### config.mk
export PLATFORM = asap7
export DESIGN_NAME = gnr_attractor_ctrl
export DESIGN_NICKNAME = d
export VERILOG_FILES = /design/src/rtl/gnr_attractor_ctrl.sv
export SDC_FILE = /design/constraint.sdc
export NUM_CORES = 1
export LEC_CHECK = 0
export BUFFER_PORTS_ARGS = -buffer_cell BUFx4_ASAP7_75t_R
export CAP_MARGIN = 20
export CORE_MARGIN = 1
export CORE_UTILIZATION = 45
export CORNER = TC
export DETAILED_ROUTE_END_ITERATION = 8
export GPL_ROUTABILITY_DRIVEN = 1
export PLACE_DENSITY = 0.78
export SLEW_MARGIN = 40
export SYNTH_ARGS = -nofsm -noshare
export SYNTH_HDL_FRONTEND = slang
export SYNTH_SLANG_ARGS = --single-unit
### constraint.sdc
# times in ps, capacitances in fF
create_clock -name clk -period 600 [get_ports clk]
set_input_delay 60 -clock clk [delete_from_list [all_inputs] [get_ports clk]]
set_output_delay 60 -clock clk [all_outputs]
set_load 0.5 [all_outputs]
### src/rtl/gnr_attractor_ctrl.sv
// Floyd cycle-finding controller for a bank of GNR node cells: races tortoise/hare copies,
// then measures the attractor period and hands {meet, period, state} to the host.
module gnr_attractor_ctrl #(
    parameter int N_NODES   = 8,
    parameter int CNT_W     = 16,
    parameter int MAX_STEPS = 4096
) (
    input  logic               clk,
    input  logic               rst,
    input  logic               start,
    input  logic [N_NODES-1:0] init_vec,
    input  logic [N_NODES-1:0] s0_vec,
    input  logic [N_NODES-1:0] s1_vec,
    output logic               reset_nos,
    output logic [N_NODES-1:0] init_state,
    output logic               start_s0,
    output logic               start_s1,
    output logic               busy,
    output logic               res_valid,
    input  logic               res_ready,
    output logic [CNT_W-1:0]   res_meet,
    output logic [CNT_W-1:0]   res_period,
    output logic [N_NODES-1:0] res_state,
    output logic               res_timeout
);

    // state  | meaning
    // IDLE   | waiting for start
    // LOAD   | one cycle loading init_state into every node
    // RACE   | tortoise at half rate, hare at full rate, compare on even c >= 2
    // PERIOD | hare alone walks the cycle until it returns to res_state
    // RESULT | result held on res_* until the host handshakes
    typedef enum logic [2:0] {IDLE, LOAD, RACE, PERIOD, RESULT} state_t;

    localparam logic [CNT_W-1:0] MAX_CNT = CNT_W'(MAX_STEPS);

    state_t           state;
    logic [CNT_W-1:0] c_cnt;
    logic [CNT_W-1:0] p_cnt;
    logic             meet_now;
    logic             race_to;
    logic             hit_now;
    logic             period_to;

    // c[0] tracks the node pass bit, so even c means tortoise has exactly c/2 steps
    assign meet_now  = (state == RACE) && !c_cnt[0] && (c_cnt >= CNT_W'(2)) && (s0_vec == s1_vec);
    assign race_to   = (state == RACE) && (c_cnt >= MAX_CNT);
    assign hit_now   = (state == PERIOD) && (p_cnt != '0) && (s1_vec == res_state);
    assign period_to = (state == PERIOD) && (p_cnt >= MAX_CNT);

    // Node steps are suppressed in the cycle a decision is made so captured state stays valid
    assign start_s0  = (state == RACE) && !meet_now && !race_to;
    assign start_s1  = start_s0 || ((state == PERIOD) && !hit_now && !period_to);
    assign reset_nos = (state == LOAD);
    assign busy      = (state != IDLE);

    always_ff @(posedge clk) begin
        if (rst) begin
            state       <= IDLE;
            c_cnt       <= '0;
            p_cnt       <= '0;
            init_state  <= '0;
            res_valid   <= 1'b0;
            res_meet    <= '0;
            res_period  <= '0;
            res_state   <= '0;
            res_timeout <= 1'b0;
        end else begin
            case (state)
                IDLE: begin
                    if (start) begin
                        init_state  <= init_vec;
                        res_meet    <= '0;
                        res_period  <= '0;
                        res_state   <= '0;
                        res_timeout <= 1'b0;
                        state       <= LOAD;
                    end
                end
                LOAD: begin
                    c_cnt <= '0;
                    p_cnt <= '0;
                    state <= RACE;
                end
                RACE: begin
                    if (meet_now) begin
                        res_meet  <= c_cnt;
                        res_state <= s0_vec;
                        p_cnt     <= '0;
                        state     <= PERIOD;
                    end else if (race_to) begin
                        res_meet    <= c_cnt;
                        res_period  <= '0;
                        res_timeout <= 1'b1;
                        res_valid   <= 1'b1;
                        state       <= RESULT;
                    end else begin
                        c_cnt <= c_cnt + CNT_W'(1);
                    end
                end
                PERIOD: begin
                    if (hit_now) begin
                        res_period <= p_cnt;
                        res_valid  <= 1'b1;
                        state      <= RESULT;
                    end else if (period_to) begin
                        res_period  <= '0;
                        res_timeout <= 1'b1;
                        res_valid   <= 1'b1;
                        state       <= RESULT;
                    end else begin
                        p_cnt <= p_cnt + CNT_W'(1);
                    end
                end
                RESULT: begin
                    if (res_ready) begin
                        res_valid <= 1'b0;
                        state     <= IDLE;
                    end
                end
                default: state <= IDLE;
            endcase
        end
    end

endmodule

# Yosys cells after proc, flatten, opt, wreduce, memory -nomap -nowiden
# Index checks and enable logic that the tools add are counted.
dict set report word_totals {
  ff_bits 85
  input_bits 28
  output_inout_bits 54
  wordCells 100
}
dict set report op_classes {
  n_addsub 2
  n_lt_le_gt_ge 3
  eq_ne 17
  muxes 35
  reduce_logical 34
}
# cell n
set op_table {}
lappend op_table {{two-way mux 16 bit} 12}
lappend op_table {{case mux 16 bit (3 select lines)} 2}
lappend op_table {{case mux 16 bit (2 select lines)} 2}
lappend op_table {{adder 16 x 1 -> 16 bit (second input constant)} 2}
lappend op_table {{>= comparator 16 x 13 -> 1 bit (second input constant)} 2}
lappend op_table {{two-way mux 3 bit} 6}
lappend op_table {{inequality test 2 bit (second input constant)} 9}
lappend op_table {{equality test 8 bit} 2}
lappend op_table {{>= comparator 16 x 2 -> 1 bit (second input constant)} 1}
lappend op_table {{two-way mux 8 bit} 2}
lappend op_table {{case mux 8 bit (2 select lines)} 1}
lappend op_table {{nonzero test 16 bit} 1}
lappend op_table {{case mux 3 bit (5 select lines)} 1}
lappend op_table {{nonzero test 3 bit} 4}
lappend op_table {{logical AND 1 bit} 11}
lappend op_table {{AND reduction 5 bit} 2}
lappend op_table {{AND reduction 3 bit} 3}
lappend op_table {{AND reduction 4 bit} 2}
lappend op_table {{two-way mux 1 bit} 7}
lappend op_table {{equality test 3 x 2 -> 1 bit (second input constant)} 2}
lappend op_table {{inequality test 3 bit (second input constant)} 2}
lappend op_table {{case mux 1 bit (3 select lines)} 2}
lappend op_table {{AND reduction 6 bit} 1}
lappend op_table {{zero test 1 bit} 5}
lappend op_table {{6 further kinds} 7}

# Longest topological paths before layout
dict set report depth {
  ltp_word 8
  depth_mapped 12
  ltp_nobuf 7
}

# Worst setup path before layout
# No wires, ideal clock.
dict set report synth_path {
  path_kind {flip-flop to flip-flop}
  startpoint {reg state[0]}
  endpoint {reg res_meet[10]}
  setup_ps 17.9
  arrival_time_ps 363.1
  required_time_ps 582.1
  slack_ps 218.9
  path_stages_with_launch 11
  path_buffers 3
  period_less_slack_ps 381.1
  path_cell_list {DFFHQNx1 -> NAND2x2 -> OR2x2 -> BUFx6f -> OR4x1 -> OR5x1 -> BUFx3 -> AOI221x1 -> BUFx6f -> AND3x1 -> OA21x2}
}
dict set report synth_between {
  elab_chain_cells 6
  word_cells_on_any_way 12
  classes_between {eq/ne: 3; mux: 2; reduce/logical: 7}
}
# item line_no
set synth_lines {}
lappend synth_lines {{from (decl)} 37} ;# state_t state;
lappend synth_lines {{from (signal assigned)} 59} ;# state <= IDLE;
lappend synth_lines {{from (signal assigned)} 77} ;# state <= LOAD;
lappend synth_lines {{from (signal assigned)} 83} ;# state <= RACE;
lappend synth_lines {{equality test 3 x 2 -> 1 bit} {46, 47, 69}}
lappend synth_lines {{logical AND 1 bit (3 in a row)} 46} ;# assign meet_now = (state == RACE) && !c_cnt[0] && (c_cnt >= CNT_W'(2)) && (s0_vec == s1_vec);
lappend synth_lines {{inequality test 3 bit (no line) or two-way mux 16 bit (tied branches)} n/a}
lappend synth_lines {{AND reduction 3 bit (no line) or case mux 16 bit (2 select lines) (tied branches)} n/a}
lappend synth_lines {{to (signal assigned)} 87} ;# res_meet <= c_cnt;
lappend synth_lines {{to (signal assigned)} 92} ;# res_meet <= c_cnt;
lappend synth_lines {{to (decl)} 21} ;# output logic [CNT_W-1:0] res_meet,
# Several ways; a longest one is shown, not always the timed one.
# A chain may end at the register's enable or synchronous reset.

# Worst setup path after layout
dict set report layout_path {
  startpoint {reg state[2]}
  endpoint {out start_s1}
}
dict set report layout_between {
  elab_chain_cells 8
  word_cells_on_any_way 18
  classes_between {eq/ne: 2; reduce/logical: 16}
}
# item line_no
set layout_lines {}
lappend layout_lines {{equality test 3 x 2 -> 1 bit} {46, 47, 52}}
lappend layout_lines {{logical AND 1 bit (3 in a row)} 46}
lappend layout_lines {{zero test 1 bit} 52} ;# assign start_s0 = (state == RACE) && !meet_now && !race_to;
lappend layout_lines {{logical AND 1 bit (2 in a row)} 52}
lappend layout_lines {{logical OR 1 bit *} 53} ;# assign start_s1 = start_s0 || ((state == PERIOD) && !hit_now && !period_to);
lappend layout_lines {{to (decl)} 17} ;# output logic start_s1,
# Mark *: on every way between the ends. The rest lies on a longest branch, timed or not.

==> impl.org <==
** Run status
- Run status :: finished, final reports clean

** Synth
- Synth Cell Area :: 61.1 µm²
- Summing the sequential cell areas from Yosys gives approximately two fifths of the chip area.
- Counting distinct cell types in the post-synthesis netlist gives 31.
- Most frequent cell after synthesis :: DFFHQNx1
- After synthesis, the share of flip-flops with an asynchronous set or reset is 0%.
- Dominant register cell in the synthesized netlist :: DFFHQNx1
- Flop and latch count out of synthesis :: 85
- The synthesized netlist devotes 24.3% of its cell area to compound gates.
- Simple-gate area share of the yosys netlist :: 21.3%
- The synthesized design spends more area on one cell type than any other, namely DFFHQNx1.
- Net Count, Synth :: 510
- In the synthesized netlist, the number of instances is 482.
- Summed over its instances, the top area cell type makes up 40.6% of the synthesized netlist area.
- Sorting the synthesized cells by how often they occur yields DFFHQNx1 (85), INVx1 (84), AND3x1 (33), AO21x1 (31), NOR2x1 (27).
- Syn avg cell area :: 0.127 µm²
- For this run, the number of Yosys warnings is 1.
- By area, the combinational part of the netlist is dominated by compound AO/OA/AOI/OAI gates.
- Summing the areas of all fa, ha and maj instances in the mapped netlist gives 0% of the synthesized area.
- Yosys attributes the largest share of cell area to DFFHQNx1 (41%), INVx1 (6.0%), OAI22x1 (4.8%).
- Summing the areas of all xor and xnor instances in the mapped netlist gives 3.68% of the synthesized area.

** Global route
- Maximum number of pins on one net before global-route repair :: 33
- M3 is the most crowded layer.
- Wire length of the first global-routing pass :: 1960 µm
- Global routing consumed, on the M4 layer, 2.58% of the routing resources.
- Combined global-route utilization of all metal layers :: a little over 8%
- M3 capacity usage during global routing :: 17.4%
- Summed over all layers, the global routing overflow is 0.
- M2 global-route usage :: 16.7%
- The number of global-route vias before repair is 4320.

** Timing
- The worst path uses 80.8% of the clock period.
- Hold Vio Cnt, Final :: 0
- The worst pin sits at a relative slew slack of 45.0%.
- Setup violators final :: 0
- Setup repair after global routing missed its margin :: false
- Setup total negative slack :: 0 ps
- The count of final max-slew check failures came to 0.
- Maximum achievable frequency :: 2060 MHz
- The clock period could shrink to 485 ps.
- For the pin with the worst max-slew slack, the measured transition is 176 ps.
- Final worst clock skew :: 4.24 ps

** Detailed routing
- For this block, wires on M2 add up to 441 µm.
- Iteration-0 DRC count of the detailed router :: 114
- Detailed routing placed a total of 617 µm of wire on M3.
- The routed design has 1210 µm of wire.
- M4 wire len :: 95 µm
- In the routed layout, each cell is associated on average with a via count of 7.08.
- The pre-antenna-repair detailed-routing pass consisted of 3 iterations.
- Post-route DRC :: 0
- DR vias :: 4517
- After detailed routing, the average wire length per cell comes to between 1.5 and 2 µm.
- Post-route ant nets :: 0

** Floorplanning
- In this run the core area contains 42 standard-cell rows.
- I/O pin cnt :: 82
- Effective utilization at floorplan :: approximately 46%
- Die X :: 13.7 µm
- The region available for standard cell placement spans 132 µm².
- The floorplan step defined a die boundary enclosing 186 µm².
- The floorplan step set the die height to 13.7 µm.

** Layout
- The post-route netlist has 33.0% of its cells at a drive strength greater than 1.
- # diodes :: 0
- The area growth from synthesis to layout is 18.7%.
- For this run, the post-layout net count is about 580.
- Cell area after layout :: 72.5 µm²

** Clock tree
- In this run, CTS created clock tree buffers numbering 9.
- Total setup buffers inserted after CTS :: 0
- Clock latency at the later pin of the worst-skew pair :: ~65 ps
- Counting every sink on the clock net gives 85.
- # resized after CTS :: 0
- Clock transition at path regs :: roughly 27 ps
- The clock passes through at most 2 buffers.
- The clock tree synthesis step divided the H-tree into 3 levels.
- Buffer cell driving the clock tree root :: BUFx4
- CTS tree :: built
- In this run, post-CTS hold repair placed 0 buffers.

** Place
- Routability-driven placement finished with a final weighted congestion of 0.560.
- Number of port buffers :: a little over 80
- Total half-perimeter wirelength after legalization and detailed placement :: 906 µm
- Summing all placed instances gives a cell area of 69.9 µm².

** Setup path
- Launch point of the worst reg-to-reg path :: state[1]$_SDFFE_PP0P_
- Worst reg2reg setup slack :: between 150 and 200 ps
- The endpoint identified for the worst register-to-register timing path is res_period[9]$_SDFFE_PP0P_.
- Critical Path RT :: 540 ps
- Cells along the critical path :: NAND2x2 > OR2x2 > OR4x1 > OR5x1 > AND2x4 > OR2x2 > BUFx4
- On the critical path the largest part of the delay comes from simple AND/OR/NAND/NOR gates.
- Data arrival time of the critical path :: 425 ps
- Critical path launch point :: state[2]$_SDFFE_PP0P_
- The worst register-to-register path has a depth of 7.
- The largest single stage delay on the critical path is 91 ps.
- For this design, the slowest cell found on the critical path is OR5x1.
- Worst Setup End Kind :: output pin
- The number of buffers and inverters on the critical path is 1.
- Critical path launch point type :: flip-flop
- Kind of critical path :: reg2out
- In this run the worst setup path terminates at start_s1.
- By instance count, the cell type seen most on the critical path is OR2x2.
- Of all nets on the critical path, the largest fanout is 14.
- In this run the number of cells on the critical path is 7.

** Run
- Max-cap violations in this run came to 0.

** Power
- For this design the ratio of total power to cell area is just under 8000 nW/µm².
- Worst supply voltage drop on vdd :: between 2 and 2.5 mV
- Leakage Power :: about 71 nW

** Hold path
- The min-delay analysis places its worst path in the category in2reg.
- The worst hold path passes through 2 cells.
layout by cell type (no fill, tap or decap):
cell / netlist / final
OA211x2: 19 / 19
BUFx24: 0 / 3
AND4x1: 5 / 5
AO221x1: 3 / 3
AND5x1: 5 / 5
AOI211x1: 4 / 4
NOR2x1: 27 / 27
XOR2x2: 10 / 10
BUFx2: 23 / 1
NOR3x1: 2 / 2
OR5x1: 5 / 5
AO22x1: 3 / 3
OA21x2: 23 / 23
OR4x1: 11 / 11
OAI21x1: 10 / 10
BUFx10: 0 / 1
OR3x1: 17 / 17
BUFx3: 4 / 3
OAI22x1: 20 / 20
NAND2x2: 1 / 1
NAND2x1: 10 / 10
AND3x1: 33 / 33
AOI22x1: 1 / 1
AND2x2: 16 / 16
BUFx4: 0 / 90
XNOR2x2: 4 / 4
BUFx6f: 3 / 1
OR2x2: 7 / 7
DFFHQNx1: 85 / 85
INVx3: 0 / 2
BUFx4f: 0 / 1
AND2x4: 1 / 1
AO21x1: 31 / 31
AOI221x1: 1 / 1
AOI21x1: 14 / 14
INVx1: 84 / 84
area by class of cell:
cell class	count	area (µm²)
Inverter	84	3.67
Sequential cell	85	24.8
Clock inverter	2	0.146
Tap cell	84	2.45
Clock buffer	14	2.51
Multi-Input combinational cell	283	30.2
Fill cell	701	59.2
Timing Repair Buffer	86	8.79
worst reg2reg max path, stage by stage, from the launching register on:
cell and delay, ps:
DFFHQNx1 85, INVx1 26, AND3x1 80, INVx1 30
OR3x1 34, AO21x1 23, OR5x1 104, OAI22x1 39
logic make-up (layout without fill, tap and decap cells):
kind of cell           count (synthesis)  in the layout
XOR/XNOR                              14             14
flip-flops                            85             85
AO/OA/AOI/OAI                        129            129
buffers and inverters                114            186
AND/OR/NAND/NOR                      140            140
layer usage:
metal	share of wire, %	vias up
M4	7.8	70
M1	-	1767
M7	0	-
M6	0	0
M2	36	2415
M3	51	265
M5	4.9	0
per-stage QoR:
step	power (mW)	util (%)	std cells	hold slack, ps	setup WS, ps
after floorplan	0.389	-	482	50.9	219
after global placement	0.421	52.9	620	52.5	174
after detailed placement	0.428	53.1	622	52.1	172
after CTS	0.567	55.1	638	26.7	117
after global routing	0.585	55.1	638	26.7	104
final	0.567	55.1	638	28.5	115
state kept, by name, indices dropped and copies added (netlist names):
name         cells
c_cnt           16
init_state       8
p_cnt           16
res_meet        16
res_period      16
res_state        8
res_timeout      1
res_valid        1
state            3
report_power, final:
| group | switching, mW | leakage [nW] | internal (mW) |
|---|---|---|---|
| Combinational | 0.131 | 48.6 | 0.0889 |
| Sequential | 0.0125 | 18.7 | 0.189 |
| Clock | 0.0586 | 3.75 | 0.0865 |
worst min path at each step:
stage	start	endpoint	slack [ps]
2_1_floorplan	res_period[8]$_SDFFE_PP0P_	res_period[8]$_SDFFE_PP0P_	51
3_3_place_gp	res_period[4]$_SDFFE_PP0P_	res_period[4]$_SDFFE_PP0P_	52
3_5_place_dp	res_period[10]$_SDFFE_PP0P_	res_period[10]$_SDFFE_PP0P_	52
4_1_cts	rst	p_cnt[3]$_SDFFE_PP0P_	27
5_1_grt	rst	p_cnt[1]$_SDFFE_PP0P_	27
6_report	rst	p_cnt[3]$_SDFFE_PP0P_	29
Note: power is estimated with default switching activity, not from simulation.
